This run uses the IHP SG13G2 PDK with a modified .lib file. The gates' delay, capacitance and power values were changed, so the results differ from those of the original IHP SG13G2. The other PDK files (.lef, .gds, wire RC) are unchanged.

`config.mk`:
```
export PLATFORM = ihp-sg13g2
export DESIGN_NAME = fetch_unit
export DESIGN_NICKNAME = d
export VERILOG_FILES = /design/src/rtl/fetch_unit_pkg.sv /design/src/rtl/fetch_unit.sv
export SDC_FILE = /design/constraint.sdc
export NUM_CORES = 1
export LEC_CHECK = 0
export BUFFER_PORTS_ARGS = -buffer_cell sg13g2_buf_2
export CAP_MARGIN = 10
export CORE_AREA = 35 35 244 247
export CTS_CLUSTER_SIZE = 8
export DETAILED_ROUTE_END_ITERATION = 10
export DIE_AREA = 0 0 279 282
export LIB_FILES = /design/modified/sg13g2_stdcell_typ_1p20V_25C.lib
export PLACE_DENSITY = 0.84
export SYNTH_ARGS = -nofsm -noshare
export SYNTH_HDL_FRONTEND = slang
export SYNTH_SLANG_ARGS = --single-unit
```
`constraint.sdc`:
```
create_clock -name clk -period 2.8 [get_ports clk]
set_input_delay 0.42 -clock clk [delete_from_list [all_inputs] [get_ports clk]]
set_output_delay 0.42 -clock clk [all_outputs]
set_load 0.03 [all_outputs]
```
`src/rtl/fetch_unit_pkg.sv`:
```
// fetch_unit_pkg: shared fetch state encoding and fetch constants
package fetch_unit_pkg;
  typedef enum logic [1:0] {S_REQ, S_WAIT, S_HOLD, S_FAULT} fetch_state_e;
  localparam int INSTR_BYTES = 4;
  localparam logic [63:0] DEFAULT_RESET_PC = 64'h0;
endpackage

```
`src/rtl/fetch_unit.sv`:
```
// fetch_unit: PC-owning instruction fetch front end with redirect, drop and misalignment fault
module fetch_unit
  import fetch_unit_pkg::*;
#(
  parameter int XLEN = 64,
  parameter logic [XLEN-1:0] RESET_PC = XLEN'(DEFAULT_RESET_PC)
) (
  input  logic            clk,
  input  logic            reset,
  input  logic            branch_taken,
  input  logic [XLEN-1:0] branch_target,
  output logic            imem_req_valid,
  output logic [XLEN-1:0] imem_req_addr,
  input  logic            imem_req_ready,
  input  logic            imem_rsp_valid,
  input  logic [31:0]     imem_rsp_data,
  output logic            if_valid,
  output logic [XLEN-1:0] if_pc,
  output logic [31:0]     if_instr,
  input  logic            if_ready,
  output logic            fetch_fault
);
  fetch_state_e state, state_n;
  logic [XLEN-1:0] pc_q, pc_n, inflight_pc;
  logic drop, drop_n, capture, misaligned;
  assign misaligned = branch_taken && (branch_target[1:0] != 2'b00) && (state != S_FAULT);
  assign imem_req_valid = (state == S_REQ) && !reset;
  assign imem_req_addr = pc_q;
  assign if_valid = (state == S_HOLD);
  always_comb begin
    state_n = state;
    pc_n = pc_q;
    drop_n = drop;
    capture = 1'b0;
    case (state)
      S_REQ: begin
        pc_n = branch_taken ? branch_target : imem_req_ready ? pc_q + XLEN'(INSTR_BYTES) : pc_q;
        state_n = imem_req_ready ? S_WAIT : S_REQ;
        drop_n = branch_taken && imem_req_ready;
      end
      S_WAIT: begin
        pc_n = branch_taken ? branch_target : pc_q;
        state_n = imem_rsp_valid ? ((branch_taken || drop) ? S_REQ : S_HOLD) : S_WAIT;
        drop_n = imem_rsp_valid ? 1'b0 : (drop || branch_taken);
        capture = imem_rsp_valid && !branch_taken && !drop;
      end
      S_HOLD: begin
        pc_n = branch_taken ? branch_target : pc_q;
        state_n = (branch_taken || if_ready) ? S_REQ : S_HOLD;
      end
      default: ;
    endcase
    if (misaligned) begin
      state_n = S_FAULT;
      drop_n = 1'b0;
      capture = 1'b0;
    end
  end
  always_ff @(posedge clk) begin
    if (reset) begin
      state <= S_REQ;
      pc_q <= RESET_PC;
      drop <= 1'b0;
      inflight_pc <= '0;
      if_pc <= '0;
      if_instr <= '0;
      fetch_fault <= 1'b0;
    end else begin
      state <= state_n;
      pc_q <= pc_n;
      drop <= drop_n;
      if (state == S_REQ && imem_req_ready) inflight_pc <= pc_q;
      if (capture) begin
        if_pc <= inflight_pc;
        if_instr <= imem_rsp_data;
      end
      if (misaligned) fetch_fault <= 1'b1;
    end
  end
endmodule
```
`ihp-sg13g2_excerpts/config.mk`:
```
# Excerpt of ihp-sg13g2/config.mk
# The design's config.mk overrides what is set with ?=.
export DONT_USE_CELLS += \
sg13g2_lgcp_1 \
sg13g2_sighold \
sg13g2_slgcp_1 \
sg13g2_dfrbp_2
export IO_PLACER_V ?= Metal2
export IO_PLACER_H ?= Metal3
export CORE_MARGIN ?= 17.5
export PLACE_DENSITY ?= 0.65
export MIN_ROUTING_LAYER    ?= Metal2
export MAX_ROUTING_LAYER    ?= Metal5
```
`ihp-sg13g2_excerpts/tech.lef`:
```
# Excerpt of ihp-sg13g2/lef/sg13g2_tech.lef
LAYER Metal1
  TYPE ROUTING ;
  DIRECTION HORIZONTAL ;
  PITCH 0.42 ;
  WIDTH 0.16 ;
END Metal1
LAYER Metal2
  TYPE ROUTING ;
  DIRECTION VERTICAL ;
  PITCH 0.48 ;
  WIDTH 0.20 ;
END Metal2
LAYER Metal3
  TYPE ROUTING ;
  DIRECTION HORIZONTAL ;
  PITCH 0.42 ;
  WIDTH 0.20 ;
END Metal3
LAYER Metal4
  TYPE ROUTING ;
  DIRECTION VERTICAL ;
  PITCH 0.48 ;
  WIDTH 0.20 ;
END Metal4
LAYER Metal5
  TYPE ROUTING ;
  DIRECTION HORIZONTAL ;
  PITCH 0.42 ;
  WIDTH 0.20 ;
END Metal5
# Excerpt of ihp-sg13g2/lef/sg13g2_stdcell.lef
SITE CoreSite
  CLASS CORE ;
  SIZE 0.48 BY 3.78 ;
END CoreSite
```
`ihp-sg13g2_excerpts/setRC.tcl`:
```
# Excerpt of ihp-sg13g2/setRC.tcl
# kohm/um and pF/um, for estimates until the routed wires are extracted.
set_layer_rc -layer Metal2 -resistance 2.53519E-03 -capacitance 1.69121E-04
set_layer_rc -layer Metal3 -resistance 1.54329E-03 -capacitance 1.82832E-04
set_layer_rc -layer Metal4 -resistance 6.31424E-04 -capacitance 1.66454E-04
set_layer_rc -layer Metal5 -resistance 6.84051E-04 -capacitance 8.57431E-05
set_wire_rc -signal -resistance 2.07259E-03 -capacitance 1.73072E-04
set_wire_rc -clock -resistance 2.48603E-03 -capacitance 1.44812E-04
```
`ihp-sg13g2_excerpts/modified/cells.lib`:
```
/* modified .lib: these are not the original PDK's values */
/* An excerpt, not the whole library; the values are the modified ones that the flow read. Cells:
   for some kinds of gate, the type with the most instances after synthesis of run 1. It also covers
   part of the worst setup path after layout of run 1. Some of that path's arcs have their delay
   table, with only the index points near the path's slews and loads. Of an arc's conditions, only
   those that set its delay on the path are kept. The other tables are samples, cut to their first
   index points. Everything else is left out. */
/* /design/modified/sg13g2_stdcell_typ_1p20V_25C.lib (modified) */
library (sg13g2_stdcell_typ_1p20V_25C) {
  delay_model : table_lookup;
  capacitive_load_unit (1,pf);
  leakage_power_unit : "1pW";
  time_unit : "1ns";
  voltage_unit : "1V";
  nom_voltage : 1.2;
  power_lut_template (POWER_7x7ds1) {
    variable_1 : input_transition_time;
    variable_2 : total_output_net_capacitance;
  }
  lu_table_template (TIMING_DELAY_7x7ds1) {
    variable_1 : input_net_transition;
    variable_2 : total_output_net_capacitance;
  }
  power_lut_template (passive_POWER_7x1ds1) {
    variable_1 : input_transition_time;
  }
  cell (sg13g2_a21o_1) {
    area : 12.7008;
    pin (X) {
      direction : "output";
      function : "((A1*A2)+B1)";
      timing () {
        related_pin : "A2";
        timing_sense : positive_unate;
        timing_type : combinational;
        when : "!B1";
        cell_fall (TIMING_DELAY_7x7ds1) {
          index_1 ("0.0186, 0.0966");
          index_2 ("0.001, 0.0234, 0.039");
          values ( \
            "0.10357, 0.169984, 0.207249", \
            "0.135758, 0.20285, 0.240052" \
          );
        }
      }
    }
    pin (A1) {
      direction : "input";
      capacitance : 0.00252735;
    }
    pin (A2) {
      direction : "input";
      capacitance : 0.00261083;
    }
    pin (B1) {
      direction : "input";
      capacitance : 0.00244742;
    }
  }
  cell (sg13g2_a21oi_1) {
    area : 9.072;
    cell_leakage_power : 87.0025;
    pin (Y) {
      direction : "output";
      function : "!((A1*A2)+B1)";
      internal_power () {
        related_pin : "B1";
        rise_power (POWER_7x7ds1) {
          index_1 ("0.0186, 0.0966");
          index_2 ("0.001, 0.0234, 0.039");
          values ( \
            "0.00138901, 0.00166615, 0.00164058", \
            "0.00135219, 0.00151201, 0.00154175" \
          );
        }
      }
    }
    pin (A1) {
      direction : "input";
      capacitance : 0.00280295;
    }
    pin (A2) {
      direction : "input";
      capacitance : 0.00283603;
    }
    pin (B1) {
      direction : "input";
      capacitance : 0.00267681;
    }
  }
  cell (sg13g2_and2_1) {
    area : 9.072;
    cell_leakage_power : 110.088;
    pin (X) {
      direction : "output";
      function : "(A*B)";
      timing () {
        related_pin : "A";
        timing_sense : positive_unate;
        timing_type : combinational;
        cell_rise (TIMING_DELAY_7x7ds1) {
          index_1 ("0.0186, 0.0966, 0.174");
          index_2 ("0.001, 0.0234");
          values ( \
            "0.078894, 0.160748", \
            "0.1172, 0.200212", \
            "0.142337, 0.226332" \
          );
        }
      }
    }
    pin (A) {
      direction : "input";
      capacitance : 0.0029748;
    }
    pin (B) {
      direction : "input";
      capacitance : 0.00296726;
    }
  }
  cell (sg13g2_buf_1) {
    area : 7.2576;
    cell_leakage_power : 103.698;
    pin (X) {
      direction : "output";
      function : "A";
      timing () {
        related_pin : "A";
        timing_sense : positive_unate;
        timing_type : combinational;
        cell_rise (TIMING_DELAY_7x7ds1) {
          index_1 ("0.0186, 0.0966");
          index_2 ("0.001, 0.0234, 0.039");
          values ( \
            "0.0432398, 0.100324, 0.138235", \
            "0.0721876, 0.129828, 0.167801" \
          );
        }
      }
    }
    pin (A) {
      direction : "input";
      capacitance : 0.00205968;
    }
  }
  cell (sg13g2_dfrbpq_1) {
    area : 48.9888;
    cell_leakage_power : 428.833;
    pin (Q) {
      direction : "output";
      function : "IQ";
      timing () {
        related_pin : "CLK";
        timing_sense : non_unate;
        timing_type : rising_edge;
        cell_rise (TIMING_DELAY_7x7ds1) {
          index_1 ("0.0186, 0.0966");
          index_2 ("0.0234, 0.039");
          values ( \
            "0.152874, 0.182762", \
            "0.179194, 0.209162" \
          );
        }
      }
    }
    pin (CLK) {
      direction : "input";
      capacitance : 0.0034898;
      internal_power () {
        rise_power (passive_POWER_7x1ds1) {
          index_1 ("0.0186, 0.0966");
          values ( \
            "0.00729089, 0.00703593" \
          );
        }
      }
    }
    pin (D) {
      direction : "input";
      capacitance : 0.00178872;
    }
    pin (RESET_B) {
      direction : "input";
      capacitance : 0.00640919;
    }
    ff (IQ,IQN) {
      clear : "RESET_B'";
      clocked_on : "CLK";
      next_state : "D";
    }
  }
  cell (sg13g2_inv_1) {
    area : 5.4432;
    cell_leakage_power : 61.1131;
    pin (Y) {
      direction : "output";
      function : "!(A)";
      timing () {
        related_pin : "A";
        timing_sense : negative_unate;
        timing_type : combinational;
        cell_rise (TIMING_DELAY_7x7ds1) {
          index_1 ("0.0186, 0.0966");
          index_2 ("0.001, 0.0234, 0.039");
          values ( \
            "0.0158348, 0.0653706, 0.0986655", \
            "0.0306717, 0.0980818, 0.132703" \
          );
        }
      }
    }
    pin (A) {
      direction : "input";
      capacitance : 0.00332624;
    }
  }
  cell (sg13g2_mux2_1) {
    area : 18.144;
    cell_leakage_power : 145.34;
    pin (X) {
      direction : "output";
      function : "(!S*A0)+(S*A1)";
      timing () {
        related_pin : "A0";
        timing_sense : positive_unate;
        timing_type : combinational;
        cell_rise (TIMING_DELAY_7x7ds1) {
          index_1 ("0.0186, 0.0966, 0.174");
          index_2 ("0.001, 0.0234");
          values ( \
            "0.0513233, 0.0972002", \
            "0.0743939, 0.120487", \
            "0.0900933, 0.136767" \
          );
        }
      }
    }
    pin (A0) {
      direction : "input";
      capacitance : 0.00233566;
    }
    pin (A1) {
      direction : "input";
      capacitance : 0.00242307;
    }
    pin (S) {
      direction : "input";
      capacitance : 0.00424226;
    }
  }
  cell (sg13g2_nand2_1) {
    area : 7.2576;
    cell_leakage_power : 52.8096;
    pin (Y) {
      direction : "output";
      function : "!(A*B)";
      internal_power () {
        related_pin : "B";
        rise_power (POWER_7x7ds1) {
          index_1 ("0.0186, 0.0966, 0.174");
          index_2 ("0.001, 0.0234, 0.039");
          values ( \
            "0.00113171, 0.00121731, 0.00120299", \
            "0.0010432, 0.00113833, 0.00114134", \
            "0.0011107, 0.00110255, 0.00112408" \
          );
        }
      }
    }
    pin (A) {
      direction : "input";
      capacitance : 0.00294365;
    }
    pin (B) {
      direction : "input";
      capacitance : 0.00303768;
    }
  }
  cell (sg13g2_nand3_1) {
    area : 9.072;
    pin (Y) {
      direction : "output";
      function : "!(A*B*C)";
      timing () {
        related_pin : "B";
        timing_sense : negative_unate;
        timing_type : combinational;
        cell_fall (TIMING_DELAY_7x7ds1) {
          index_1 ("0.0186, 0.0966");
          index_2 ("0.0234, 0.039");
          values ( \
            "0.207507, 0.309808", \
            "0.245372, 0.348189" \
          );
        }
      }
    }
    pin (A) {
      direction : "input";
      capacitance : 0.00293737;
    }
    pin (B) {
      direction : "input";
      capacitance : 0.00306968;
    }
    pin (C) {
      direction : "input";
      capacitance : 0.00303875;
    }
  }
  cell (sg13g2_nor2_1) {
    area : 7.2576;
    cell_leakage_power : 66.3388;
    pin (Y) {
      direction : "output";
      function : "!(A+B)";
    }
    pin (A) {
      direction : "input";
      capacitance : 0.00261498;
    }
    pin (B) {
      direction : "input";
      capacitance : 0.00251039;
    }
  }
  cell (sg13g2_nor3_2) {
    area : 16.3296;
    pin (Y) {
      direction : "output";
      function : "!(A+B+C)";
      timing () {
        related_pin : "A";
        timing_sense : negative_unate;
        timing_type : combinational;
        cell_rise (TIMING_DELAY_7x7ds1) {
          index_1 ("0.174, 0.3294, 0.6408, 1.263");
          index_2 ("0.001, 0.0468");
          values ( \
            "0.124046, 0.365677", \
            "0.145242, 0.409967", \
            "0.168511, 0.483834", \
            "0.190475, 0.595708" \
          );
        }
      }
    }
    pin (A) {
      direction : "input";
      capacitance : 0.00495333;
    }
    pin (B) {
      direction : "input";
      capacitance : 0.00494655;
    }
    pin (C) {
      direction : "input";
      capacitance : 0.00479179;
    }
  }
  cell (sg13g2_o21ai_1) {
    area : 9.072;
    cell_leakage_power : 59.5208;
    pin (Y) {
      direction : "output";
      function : "!((A1+A2)*B1)";
      timing () {
        related_pin : "A2";
        timing_sense : negative_unate;
        timing_type : combinational;
        cell_rise (TIMING_DELAY_7x7ds1) {
          index_1 ("0.3294, 0.6408, 1.263");
          index_2 ("0.001, 0.0234");
          values ( \
            "0.164608, 0.418275", \
            "0.216918, 0.541197", \
            "0.292775, 0.717359" \
          );
        }
      }
    }
    pin (A1) {
      direction : "input";
      capacitance : 0.0032704;
    }
    pin (A2) {
      direction : "input";
      capacitance : 0.00324038;
    }
    pin (B1) {
      direction : "input";
      capacitance : 0.00311334;
    }
  }
  cell (sg13g2_or2_1) {
    area : 9.072;
    cell_leakage_power : 110.299;
    pin (X) {
      direction : "output";
      function : "(A+B)";
      timing () {
        related_pin : "A";
        timing_sense : positive_unate;
        timing_type : combinational;
        cell_rise (TIMING_DELAY_7x7ds1) {
          index_1 ("0.0186, 0.0966");
          index_2 ("0.001, 0.0234, 0.039");
          values ( \
            "0.038893, 0.0844153, 0.114384", \
            "0.064536, 0.110419, 0.140425" \
          );
        }
      }
    }
    pin (A) {
      direction : "input";
      capacitance : 0.00202437;
    }
    pin (B) {
      direction : "input";
      capacitance : 0.00188364;
    }
  }
  cell (sg13g2_tiehi) {
    area : 7.2576;
    cell_leakage_power : 41.2269;
    pin (L_HI) {
      direction : "output";
      function : "1";
    }
  }
}
```
Results with the modified .lib:
Word level (Yosys, flattened, before mapping)
Cells that the tools add are included.
- register bits: 228
- output and inout port bits: 163
- $add $sub $neg: 1
- equality and inequality tests: 5
- multiplexer cells: 14
- reduce and logical (&&, ||, !) cells: 20
- operators with widths (operator ; number):
    2-to-1 mux 64 bit ; 3
    one-hot mux 64 bit (2 select lines) ; 1
    adder 64 x 3 -> 64 bit, second input constant ; 1
    2-to-1 mux 2 bit ; 4
    logical AND 1 bit ; 7
    one-hot mux 2 bit (3 select lines) ; 1
    nonzero test 2 bit ; 3
    2-to-1 mux 1 bit ; 4
    nonzero test 4 bit ; 1
    OR reduction 2 bit ; 2
    zero test 1 bit ; 3
    inequality test 3 bit, second input constant ; 1
    AND reduction 3 bit ; 1
    equality test 2 x 1 -> 1 bit, second input constant ; 1
    equality test 2 bit, second input constant ; 1
    zero test 2 bit ; 1
    logical OR 1 bit ; 2
    inequality test 2 x 1 -> 1 bit, second input constant ; 1
    inequality test 2 bit, second input constant ; 1
    one-hot mux 1 bit (2 select lines) ; 1

Logic depth before layout (Yosys ltp)
Gate-level depths: netlist of run 1.
- depth after elaboration: 5
- depth in mapped cells: 10
- depth with buffers taken out: 6

Worst setup path after synthesis of run 1
OpenSTA, ideal clock, no wires.
- path kind: in2out
- start point: input reset
- end point: output imem_req_valid
- arrival time: 1095 ps
- slack: 1285 ps
- stages on the path: 4
- buffers on the path: 3
- cells stage by stage: buf_1 buf_1 buf_1 nor3_1
- longest elaborated chain between the ends: 2
- RTL lines (what ; line ; RTL):
    from (decl) ; fetch_unit.sv:9 ; input logic reset,
    zero test 1 bit ; fetch_unit.sv:27 ; assign imem_req_valid = (state == S_REQ) && !reset;
    logical AND 1 bit ; fetch_unit.sv:27 ;
    to (decl) ; fetch_unit.sv:12 ; output logic imem_req_valid,
No other way between the ends.

Worst setup path in the final report of run 1
- start point: register pc_q[3] (netlist: imem_req_addr[3])
- end point: register pc_q[19] (netlist: imem_req_addr[19])
- longest elaborated chain between the ends: 4
- RTL lines (what ; line ; RTL):
    from (decl) ; fetch_unit.sv:24 ; logic [XLEN-1:0] pc_q, pc_n, inflight_pc;
    from (signal assigned) ; fetch_unit.sv:70 ; pc_q <= pc_n;
    adder 64 x 3 -> 64 bit ; fetch_unit.sv:37 ; pc_n = branch_taken ? branch_target : imem_req_ready ? pc_q + XLEN'(INSTR_BYTES) : pc_q;
    2-to-1 mux 64 bit (2 in series) ; fetch_unit.sv:37 ;
    one-hot mux 64 bit (2 select lines) ; fetch_unit.sv:35 ; case (state)
No other way between the ends. The select of a mux whose other input is x is not followed.
A chain may end at the register's enable or synchronous reset.

Use of the excerpt's cells after synthesis of run 1
- instances and area (library cell ; number ; total area (sq um)):
    nand2_1 ; 376 ; 2728.9
    a21oi_1 ; 229 ; 2077.5
    dfrbpq_1 ; 228 ; 11169.4
    buf_1 ; 95 ; 689.5
    nor2_1 ; 59 ; 428.2
    o21ai_1 ; 52 ; 471.7
    a21o_1 ; 33 ; 419.1
    nand3_1 ; 29 ; 263.1
    inv_1 ; 23 ; 125.2
    mux2_1 ; 22 ; 399.2
    and2_1 ; 17 ; 154.2
    or2_1 ; 8 ; 72.6
    nor3_2 ; 4 ; 65.3
    tiehi ; 1 ; 7.3
    other types (20) ; 206 ; 2490.4
    all cells ; 1382 ; 21561.6

Slew, load and delay along the final worst setup path of run 1
With extracted wires. A load is pins plus wire; the timer also models wire resistance, so a delay can differ from the table's value at that load.
- path kind: reg2reg
- clock arrival at the launching flip-flop: 0.2402 ns
- arc by arc (library cell ; timing arc ; edge in and out ; input wire delay (ns) ; slew at the input (ns) ; fanout ; output load (pF) ; arc delay (ns)):
    dfrbpq_1 ; CLK -> Q ; rise -> rise ; 0.0000 ; 0.0227 ; 7 ; 0.0285 ; 0.1639
    nand3_1 ; B -> Y ; rise -> fall ; 0.0002 ; 0.0837 ; 7 ; 0.0386 ; 0.3383
    nor3_2 ; A -> Y ; fall -> rise ; 0.0010 ; 0.3629 ; 7 ; 0.0365 ; 0.3568
    nand4_1 ; D -> Y ; rise -> fall ; 0.0008 ; 0.3135 ; 6 ; 0.0308 ; 0.4500
    o21ai_1 ; A2 -> Y ; fall -> rise ; 0.0006 ; 0.4040 ; 1 ; 0.0050 ; 0.2259
    nand2_1 ; A -> Y ; rise -> fall ; 0.0000 ; 0.1670 ; 1 ; 0.0050 ; 0.0970
    a21o_1 ; A2 -> X ; fall -> fall ; 0.0000 ; 0.0703 ; 1 ; 0.0032 ; 0.1315
- arrival time: 2.0064 ns
- data required time: 2.9591 ns
- slack: 0.9528 ns

Results with the modified .lib:
==> impl_results.md, run 1 <==
* Post-detailed-routing wire length at 57,600 microns
* First drt pass iteration count at 5
* Worst Hold Path Cells at 2
* Commonest cells after routing, fill and taps aside: nand2_1, buf_2, a21oi_1
* Top cell type by total area after synthesis: dfrbpq_1
* Critical-path top delay cell: nand4_1
* Number of maximum-capacitance constraint violations at 0
* Portion of total power attributed to sequential cells at 0.526
* Critical path data required time at 2.96 ns
* Worst skew pair latency at about 0.24 ns
* Sequential cell area fraction in the yosys report at 0.518
* Length of routed Metal4 wiring at 2690 microns
* LEAKAGE at 865 nW
* Worst-path maximum fanout at 7
* Critical hold path startpoint: fetch_fault$_SDFFE_PP0P_
* Clock input transition at the sequential cells of the worst setup and hold paths at ~0.02 ns
* Hold Violations, Final at 0
* Average detailed-routed wire length per instance at ~30 microns
* Overall fraction of global-route tracks in use at 0.0931
* Maximum level of the CTS H-tree at 3
* Routed Metal2 length at 30,200 microns
* Total Negative Setup Slacks at 0 ns
* Worst-margin pin slew at 0.660 ns
* Chain of cells forming the critical path: nand3_1, nor3_2, nand4_1, o21ai_1, nand2_1, a21o_1
* Root buffer selected by CTS: buf_8
* Switch Pwr at 1.71 mW
* Portion of netlist area occupied by mux cells at 0.0194
* Max-fanout violation count at 0
* Synthesized-area fraction occupied by xor and xnor cells at 0
* Site Rows at 55
* Post-Synthesis Cell Area at 21,600 sq um
* Most common cell after layout, fill and taps aside: nand2_1
* Remaining antenna violation count after routing at 0
* Inserted Diodes at 0
* Total of fill cells in the finished design at 2,310
* Number of global-route vias before repair at 11.1k
* Ports placed on the boundary at 265
* Internal Power at around 4.3 mW
* Metal3 Routed Length at 24,700 microns
* Number of port buffers at between 200 and 300
* Hold_ws at between 0.2 and 0.25 ns
* Clock tree sinks at 228
* Peak ir drop on the vdd network at 4.24 mV
* DRC violation total after the first TritonRoute iteration at 788
* Bufs on Longest Clock Path at 3
* Max stage delay on crit path at 0.45 ns
* Number of antenna violations at the first check in global routing at 0
* Beginning of the worst register-to-register path: imem_req_addr[3]$_SDFFE_PP0P_
* Clock tree from TritonCTS: built
* Global route overflow at 0
* Worst setup EP type: flip-flop
* NumNets Final at between 2k and 2.5k
* Detailed-placement wirelength estimate at between 40,000 and 50,000 microns
* Hold_buf cts at 0
* Final setup viols at 0
* Worst Path Arrival at 2.01 ns
* Clock buffers created by TritonCTS at 38
* Floorplan core area at 43,400 sq um
* Portion of total power attributed to the clock network at 0.357
* Worst setup path startpoint: imem_req_addr[3]$_SDFFE_PP0P_
* Number of DRC violations after detailed routing at 0
* Type of the worst min-delay path: flip-flop to flip-flop
* Die width at 279 microns
* Final cycle utilization of the critical path at 0.660
* Largest net degree at the start of global routing at 9
* Worst reg-to-reg setup slack at approximately 0.95 ns
* Max-slew violation count at 0
* Flip-flop and latch count after synthesis at 228
* Comb pwr share at 0.118
* Detailed-route vias per instance at 5.89
* Wire length of the first global-routing pass at 84,300 microns
* Number of tapcells at 0
* Run status: finished clean
* Total via count after detailed routing at 11.3k
* Number of distinct library cells after synthesis at 34
* Headroom to the max-slew limit at 0.737
* Kind of launch point of the worst setup path: flip-flop
* Fraction of layout instances using a drive strength above 1 at 0.171
* Post_cts resized at 0
* Synthesis warning total at 1
* Compound-Gate Fraction of Synth Area at 0.155
* Combinational family with the most area after synthesis: simple AND/OR/NAND/NOR gates
* Most area-consuming cells after synthesis: dfrbpq_1, nand2_1, a21oi_1
* Final weighted congestion in routability-driven placement at 0.573
* Crit Path Category: flip-flop to flip-flop
* Setup Fix Bufs, Post-CTS at 0
* Share of the synthesized area in the top cell type at 0.518
* Area share of and/or/nand/nor cells after synthesis at 0.239
* Final critical delay including setup and external delays at 1.85 ns
* Worst Reg2Reg Path Length in Cells at 6
* Setup repair after global routing missed its margin: no
* Die span in y at 282 microns
* Area enclosed by the die boundary at just under 80,000 sq um
* Post-route clock skew at 0.00741 ns
* Power density of the placed cells at 222 nW/um^2
* Post-synthesis cell count at 1,382
* Synthesized area divided by synthesized cell count at 15.6 sq um
* Highest clock rate at about 0.54 GHz
* Switching part of the total power at 0.285
* Area growth from synthesis to layout at 25.4%
* Effective utilization at floorplan at 0.497
[cells in the mapped netlist]
cell type	count
a22oi_1	20
nor3_2	4
nand3b_1	6
a21o_1	33
nand2_2	2
buf_2	36
or4_1	4
nor2b_1	2
nand2_1	376
nor4_1	14
and3_1	13
a21oi_1	229
buf_8	9
or3_1	2
nor3_1	30
a21oi_2	1
and4_1	5
nor2_1	59
nor4_2	12
or2_2	1
buf_4	8
dfrbpq_1	228
nand4_1	18
buf_1	95
and2_1	17
inv_1	23
o21ai_1	52
mux2_1	22
a221oi_1	10
tiehi	1
nand2b_1	12
or2_1	8
mux2_2	1
nand3_1	29
[power groups by stage]
stage	clock (mW)	combinational [mW]	sequential [mW]
detailed placement	0	0.693	3.18
CTS	2.16	0.698	3.16
finish	2.14	0.706	3.16
global placement	0	0.678	3.17
global route	2.28	0.783	3.17
floorplan	0	0.390	3.21
[layout make-up]
| cell class | count | area [sq um] | share of cell area |
|---|---|---|---|
| Clock buffer | 42 | 1710 | 0.0632 |
| Timing Repair Buffer | 411 | 3460 | 0.128 |
| Sequential cell | 228 | 11200 | 0.413 |
| Inverter | 23 | 125 | 0.00463 |
| Tie cell | 228 | 1650 | 0.0612 |
| Multi-Input combinational cell | 982 | 8920 | 0.330 |
[critical path: cells and delay by family (launching register included)]
kind / cells / cell delay (ns)
DFF: 1 / 0.16
and+or+nand+nor: 4 / 1.25
AOI/OAI and AO/OA: 2 / 0.36
[state kept, by name (all words and copies together), names as in the netlist]
signal	flops
if_pc	64
fetch_fault	1
inflight_pc	64
drop	1
imem_req_addr	64
if_instr	32
state	2
[kinds of logic after synthesis]
logic type      after synthesis
buf+inv                     171
mux                          23
flops                       228
compound gates              345
other cells                   1
simple gates                614
[worst paths after layout]
path,endpoint
max,imem_req_addr[19]$_SDFFE_PP0P_
min,fetch_fault$_SDFFE_PP0P_
max reg2reg,imem_req_addr[19]$_SDFFE_PP0P_
min reg2reg,fetch_fault$_SDFFE_PP0P_
[metal layers]
| layer | vias up | track usage | part of all wire |
|---|---|---|---|
| Metal2 | 5164 | 0.239 | 0.52 |
| Metal3 | 410 | 0.142 | 0.43 |
| Metal5 | - | 0 | 0.00056 |
| Metal1 | 5689 | - | - |
| Metal4 | 8 | 0.00118 | 0.047 |
[metrics by stage]
stage,power [mW],setup WS [ns],instances,area (sq um),util
4_1_cts,6.02,0.972,1914,27000,0.623
3_3_place_gp,3.85,0.825,1872,25300,0.583
3_5_place_dp,3.87,0.818,1872,25300,0.583
2_1_floorplan,3.60,1.28,1609,23200,-
6_report,6.01,0.953,1914,27000,0.623
5_1_grt,6.23,0.725,1914,27000,0.623
Note: power is estimated with default switching activity, not from simulation.
==> run 2, diff against run 1 <==
==> constraint.sdc (replaced) <==
create_clock -name clk -period 1.9 [get_ports clk]
set_input_delay 0.285 -clock clk [delete_from_list [all_inputs] [get_ports clk]]
set_output_delay 0.285 -clock clk [all_outputs]
set_load 0.03 [all_outputs]
Results with the modified .lib:
==> run 2 against run 1 <==
Effect of this change: combinational power grew 50%; worst hold slack lost 0.010 ns; die area is the same.
==> impl_results.md, run 2 (synthesized netlist as in run 1, its figures left out) <==
* Run status: finished clean (unchanged)
* Total via count after detailed routing at 11.3k (about the same)
* Die span in y at 282 microns (unchanged)
* Final weighted congestion in routability-driven placement at 0.576 (was 0.573)
* Global route overflow at 0 (unchanged)
* Cell class contributing the biggest share of worst-path delay: buffers and inverters (was simple AND/OR/NAND/NOR gates)
* Post-detailed-routing wire length at 58,100 microns (was 57,600 microns)
* Number of port buffers at 264 (unchanged)
* Fraction of layout instances using a drive strength above 1 at 0.173 (was 0.171)
* Root buffer selected by CTS: buf_8 (unchanged)
* DP Area at 25,500 sq um (was 25,300 sq um)
* Largest net degree at the start of global routing at 9 (unchanged)
* Worst setup EP type: flip-flop (unchanged)
* Peak ir drop on the vdd network at 6.43 mV (was 4.24 mV)
* Remaining antenna violation count after routing at 0 (unchanged)
* Worst Path Arrival at 1.79 ns (was 2.01 ns)
* NumNets Final at 2,036 (was 2,014)
* Max-fanout violation count at 0 (unchanged)
* LEAKAGE at 865 nW (about the same)
* Commonest cells after routing, fill and taps aside: nand2_1, buf_2, a21oi_1 (unchanged)
* Sum of internal, switching and leakage power at 8.87 mW (was 6.01 mW)
* Number of tapcells at 0 (unchanged)
* Site Rows at 55 (unchanged)
* Setup Fix Bufs, Post-CTS at 0 (unchanged)
* Setup repair after global routing missed its margin: no (unchanged)
* Floorplan core area at 43,400 sq um (unchanged)
* Hold Violations, Final at 0 (unchanged)
* Layout Cells excl Fill at 1,936 (was 1,914)
* Library cell appearing most often on the critical path: buf_1
* Max stage delay on crit path at 0.33 ns (was 0.45 ns)
* Worst-margin pin slew at 0.375 ns (was 0.660 ns)
* Kind of launch point of the worst setup path: flip-flop (unchanged)
* Number of maximum-capacitance constraint violations at 0 (unchanged)
* Number of DRC violations after detailed routing at 0 (unchanged)
* Post_cts resized at 0 (unchanged)
* Hold_buf cts at 0 (unchanged)
* Dpl cells at 1,894 (was 1,872)
* Clock tree sinks at 228 (unchanged)
* Number of global-route vias before repair at 11.2k (was 11.1k)
* Crit Path Category: flip-flop to flip-flop (unchanged)
* Final setup viols at 0 (unchanged)
* Wire length of the first global-routing pass at 84,500 microns (was 84,300 microns)
* Setup Slack @ Placement at 0.220 ns (was 0.818 ns)
* Chain of cells forming the critical path: buf_1, nor2_1, and2_1, buf_1, buf_1, buf_1, nand2_1, a21oi_1 (was nand3_1, nor3_2, nand4_1, o21ai_1, nand2_1, a21o_1)
* Total of fill cells in the finished design at 2,263 (was 2,310)
* DRC violation total after the first TritonRoute iteration at 744 (was 788)
* Most common cell after layout, fill and taps aside: nand2_1 (unchanged)
* Worst-path maximum fanout at 8 (was 7)
* Critical path data required time at 2.05 ns (was 2.96 ns)
* Type of the worst min-delay path: input pin to flip-flop (was flip-flop to flip-flop)
* Ports placed on the boundary at 265 (unchanged)
* Maximum level of the CTS H-tree at 3 (unchanged)
* Buffers plus inverters on the worst setup path at 4 (was 0)
* Critical-path top delay cell: and2_1 (was nand4_1)
* Die width at 279 microns (unchanged)
* Final design area excluding fillers at 27,200 sq um (was 27,000 sq um)
* Clock buffers created by TritonCTS at 38 (unchanged)
* Effective utilization at floorplan at 0.497 (unchanged)
* Inserted Diodes at 0 (unchanged)
* Clock tree from TritonCTS: built (unchanged)
* Share of the core filled with cells in the final layout at 0.627 (was 0.623)
* Multi-input logic area at 8920 sq um (unchanged)
* Number of antenna violations at the first check in global routing at 0 (unchanged)
* Headroom to the max-slew limit at 0.850 (was 0.737)
* Worst skew pair latency at 0.24 ns (about the same)
* Power density of the placed cells at 326 nW/um^2 (was 222 nW/um^2)
* Final cycle utilization of the critical path at 0.864 (was 0.660)
* Overall fraction of global-route tracks in use at 0.0935 (was 0.0931)
* Hold_ws at 0.204 ns (was 0.214 ns)
* Highest clock rate at 0.609 GHz (was 0.541 GHz)
* Area enclosed by the die boundary at 78,700 sq um (unchanged)
* Register area at 11,200 sq um (unchanged)
* Total Negative Setup Slacks at 0 ns (unchanged)
* Final critical delay including setup and external delays at 1.64 ns (was 1.85 ns)
* First drt pass iteration count at 4 (was 5)
* Post-route clock skew at 0.00605 ns (was 0.00741 ns)
* Average detailed-routed wire length per instance at 30.0 microns (was 30.1 microns)
* Detailed-route vias per instance at 5.86 (was 5.89)
* Worst setup slack after layout at 0.258 ns (was 0.953 ns)
* Clock input transition at the sequential cells of the worst setup and hold paths at 0.02 ns (about the same)
* Area growth from synthesis to layout at 26.3% (was 25.4%)
* Detailed-placement wirelength estimate at 47,400 microns (was 47,000 microns)
* Max-slew violation count at 0 (unchanged)
* Bufs on Longest Clock Path at 3 (unchanged)
[run 2: worst min-delay path, delay by kind of cell]
kind | cells | cell delay [ns]
compound gates | 1 | 0.05
simple gates | 1 | 0.03
buf+inv | 1 | 0.05
[run 2: layout make-up]
class	instances	share of cell area
flip-flops and latches	228	0.410
multi-input cells	982	0.327
tie cells	228	0.0608
clock buffers	42	0.0628
inverters	23	0.00460
repair buffers	433	0.134
[run 2: routing by layer]
metal   global-route usage  vias up  wire length (microns)
Metal4             0.00492       10                   2990
Metal1                   -     5725                      -
Metal3               0.143      412                  25100
Metal5                   0        -                     47
Metal2               0.235     5190                  30000
[run 2: path summary, 6_finish.rpt]
check	start	to	slack, ns	depth (start not counted)
max	state[1]$_SDFFE_PP0P_	inflight_pc[22]$_SDFFE_PP0P_	0.26	8
min	imem_rsp_data[21]	if_instr[21]$_SDFFE_PP0P_	0.20	3
max reg2reg	state[1]$_SDFFE_PP0P_	inflight_pc[22]$_SDFFE_PP0P_	0.26	8
min reg2reg	fetch_fault$_SDFFE_PP0P_	fetch_fault$_SDFFE_PP0P_	0.22	2
[run 2: report_power, final]
part,switching [mW],internal [mW],total [mW]
clock,1.55,1.61,3.16
sequential,0.169,4.48,4.65
combinational,0.810,0.245,1.06
==> run 3, diff against run 2 <==
--- a/config.mk
+++ b/config.mk
@@ -5,7 +5,7 @@
 export SDC_FILE = /design/constraint.sdc
 export NUM_CORES = 1
 export LEC_CHECK = 0
-export BUFFER_PORTS_ARGS = -buffer_cell sg13g2_buf_2
+export BUFFER_PORTS_ARGS = -buffer_cell sg13g2_buf_1
 export CAP_MARGIN = 10
 export CORE_AREA = 35 35 244 247
 export CTS_CLUSTER_SIZE = 8
Results with the modified .lib:
==> run 3 against run 2 <==
Effect of this change: critical path depth is the same; core utilization shrank 1.1 points; fmax grew 1.9%; worst setup slack gained 0.031 ns; clock-buffer cell count is the same; sequential cell count is the same; critical path type unchanged; largest power group unchanged.
==> impl_results.md, run 3 (synthesized netlist as in run 1, its figures left out) <==
* Run status: finished clean (unchanged)
* First drt pass iteration count at 5 (was 4)
* Number of tapcells at 0 (unchanged)
* Area enclosed by the die boundary at 78,700 sq um (unchanged)
* Portion of total power attributed to the clock network at 0.358 (was 0.357)
* Critical path data required time at 2.06 ns (was 2.05 ns)
* Worst setup slack after layout at 0.289 ns (was 0.258 ns)
* Switch Pwr at 2.53 mW (about the same)
* Root buffer selected by CTS: buf_8 (unchanged)
* Final design area excluding fillers at 26,700 sq um (was 27,200 sq um)
* Setup Slack @ Placement at 0.322 ns (was 0.220 ns)
* Detailed-route vias per instance at 5.85 (was 5.86)
* Worst skew pair latency at 0.25 ns (was 0.24 ns)
* Clock tree sinks at 228 (unchanged)
* Worst Hold Endpoint: if_instr[17]$_SDFFE_PP0P_ (was if_instr[21]$_SDFFE_PP0P_)
* Maximum level of the CTS H-tree at 3 (unchanged)
* Largest net degree at the start of global routing at 9 (unchanged)
* Max stage delay on crit path at 0.25 ns (was 0.33 ns)
* Library cell appearing most often on the critical path: buf_1 (unchanged)
* Number of port buffers at 264 (unchanged)
* Site Rows at 55 (unchanged)
* Worst setup EP type: flip-flop (unchanged)
* Multi-input logic area at 8920 sq um (unchanged)
* Final weighted congestion in routability-driven placement at 0.578 (was 0.576)
* Worst flop-to-flop path endpoint: imem_req_addr[59]$_SDFFE_PP0P_ (was inflight_pc[22]$_SDFFE_PP0P_)
* Crit Path Category: flip-flop to flip-flop (unchanged)
* Overall fraction of global-route tracks in use at 0.0946 (was 0.0935)
* Fraction of layout instances using a drive strength above 1 at 0.0398 (was 0.173)
* Number of DRC violations after detailed routing at 0 (unchanged)
* Beginning of the worst register-to-register path: imem_req_addr[11]$_SDFFE_PP0P_ (was state[1]$_SDFFE_PP0P_)
* Effective utilization at floorplan at 0.497 (unchanged)
* Register area at 11,200 sq um (unchanged)
* Worst Reg2Reg Path Length in Cells at 8 (unchanged)
* Critical-path top delay cell: and4_1 (was and2_1)
* Number of global-route vias before repair at 11.3k (was 11.2k)
* Power density of the placed cells at 331 nW/um^2 (was 326 nW/um^2)
* Clock buffers created by TritonCTS at 38 (unchanged)
* Routed Metal2 length at 29,600 microns (was 30,000 microns)
* Final critical delay including setup and external delays at 1.61 ns (was 1.64 ns)
* Buffers plus inverters on the worst setup path at 2 (was 4)
* Portion of total power attributed to sequential cells at 0.526 (was 0.525)
* Floorplan core area at 43,400 sq um (unchanged)
* NumNets Final at 2,035 (was 2,036)
* Max-slew violation count at 0 (unchanged)
* Final setup viols at 0 (unchanged)
* Switching part of the total power at 0.287 (was 0.285)
* Sum of internal, switching and leakage power at 8.84 mW (was 8.87 mW)
* Hold Violations, Final at 0 (unchanged)
* Post-route clock skew at 0.00911 ns (was 0.00605 ns)
* Total of fill cells in the finished design at 2,284 (was 2,263)
* Setup Fix Bufs, Post-CTS at 0 (unchanged)
* LEAKAGE at 868 nW (was 865 nW)
* Bufs on Longest Clock Path at 3 (unchanged)
* Kind of launch point of the worst setup path: flip-flop (unchanged)
* Setup repair after global routing missed its margin: no (unchanged)
* Hold_ws at 0.199 ns (was 0.204 ns)
* Peak ir drop on the vdd network at 10.9 mV (was 6.43 mV)
* Comb pwr share at 0.116 (was 0.119)
* Cell class contributing the biggest share of worst-path delay: simple AND/OR/NAND/NOR gates (was buffers and inverters)
* Most common cell after layout, fill and taps aside: buf_1 (was nand2_1)
* DRC violation total after the first TritonRoute iteration at 788 (was 744)
* Number of antenna violations at the first check in global routing at 0 (unchanged)
* Type of the worst min-delay path: input pin to flip-flop (unchanged)
* DP Area at 25,000 sq um (was 25,500 sq um)
* Worst-path maximum fanout at 8 (unchanged)
* Worst reg-to-reg setup slack at 0.29 ns (was 0.26 ns)
* Global route overflow at 0 (unchanged)
* Inserted Diodes at 0 (unchanged)
* Number of maximum-capacitance constraint violations at 0 (unchanged)
* Post-detailed-routing wire length at 57,900 microns (was 58,100 microns)
* Die span in y at 282 microns (unchanged)
* Wire length of the first global-routing pass at 85,600 microns (was 84,500 microns)
* Metal3 Routed Length at 25,300 microns (was 25,100 microns)
* Die width at 279 microns (unchanged)
* Post_cts resized at 0 (unchanged)
* Hold_buf cts at 0 (unchanged)
* Length of routed Metal4 wiring at 2850 microns (was 2990 microns)
* Chain of cells forming the critical path: and4_1, nand2b_1, buf_1, or3_1, buf_1, nor4_2, mux2_1, a21o_1 (was buf_1, nor2_1, and2_1, buf_1, buf_1, buf_1, nand2_1, a21oi_1)
* Worst Hold Path Cells at 3 (unchanged)
* Clock input transition at the sequential cells of the worst setup and hold paths at 0.02 ns (about the same)
* Total Negative Setup Slacks at 0 ns (unchanged)
* Critical hold path startpoint: imem_rsp_data[17] (was imem_rsp_data[21])
* Remaining antenna violation count after routing at 0 (unchanged)
* Layout Cells excl Fill at 1,935 (was 1,936)
* Share of the core filled with cells in the final layout at 0.616 (was 0.627)
* Clock tree from TritonCTS: built (unchanged)
* Detailed-placement wirelength estimate at 47,500 microns (was 47,400 microns)
* Worst Path Arrival at 1.77 ns (was 1.79 ns)
* Highest clock rate at 0.621 GHz (was 0.609 GHz)
* Max-fanout violation count at 0 (unchanged)
* Area growth from synthesis to layout at 24.0% (was 26.3%)
* Headroom to the max-slew limit at 0.848 (was 0.850)
* Ports placed on the boundary at 265 (unchanged)
* Average detailed-routed wire length per instance at 29.9 microns (was 30.0 microns)
* Worst-margin pin slew at 0.380 ns (was 0.375 ns)
* Dpl cells at 1,893 (was 1,894)
* Final cycle utilization of the critical path at 0.848 (was 0.864)
* Internal Power at 6.31 mW (was 6.34 mW)
* Total via count after detailed routing at 11.3k (about the same)
* Commonest cells after routing, fill and taps aside: buf_1, nand2_1, a21oi_1 (was nand2_1, buf_2, a21oi_1)
[run 3: how the worst max path moves through the flow]
stage                                     end                      startpoint  slack, ns  cells past startpoint
6_report       imem_req_addr[59]$_SDFFE_PP0P_  imem_req_addr[11]$_SDFFE_PP0P_       0.29                      8
5_1_grt        imem_req_addr[19]$_SDFFE_PP0P_   imem_req_addr[3]$_SDFFE_PP0P_       0.13                      6
4_1_cts        imem_req_addr[18]$_SDFFE_PP0P_   imem_req_addr[3]$_SDFFE_PP0P_       0.31                      6
3_5_place_dp   imem_req_addr[18]$_SDFFE_PP0P_   imem_req_addr[3]$_SDFFE_PP0P_       0.32                      6
3_3_place_gp   imem_req_addr[18]$_SDFFE_PP0P_   imem_req_addr[3]$_SDFFE_PP0P_       0.35                      6
2_1_floorplan  imem_req_addr[40]$_SDFFE_PP0P_  imem_req_addr[10]$_SDFFE_PP0P_       0.56                     10
[run 3: cell type report]
cell class / count / area share
sequential: 228 / 0.418
multi-input combinational: 982 / 0.333
timing repair buffer: 432 / 0.119
clock buffer: 42 / 0.0639
tie: 228 / 0.0619
inverter: 23 / 0.00468
[run 3: layer usage]
layer,up-vias,GRT usage,part of all wire
Metal3,433,0.149,0.44
Metal4,16,0.000802,0.049
Metal1,5724,-,-
Metal2,5146,0.237,0.51
Metal5,-,0.000219,0.0025
[run 3: power by group through the flow]
stage                     logic, mW  registers (mW)  clock network (mW)
after floorplan               0.574            4.73                   0
after global placement        0.991            4.66                   0
after detailed placement       1.01            4.68                   0
after CTS                      1.02            4.65                3.18
after global routing           1.15            4.67                3.37
final                          1.03            4.65                3.17
[run 3: worst reg2reg max path: cells and delay by family, from the launching register on]
kind                   cells  stage delay (ns)
and+or+nand+nor            4             0.79
AOI/OAI and AO/OA          1             0.11
muxes                      1             0.13
DFF                        1             0.17
buffers and inverters      2             0.32
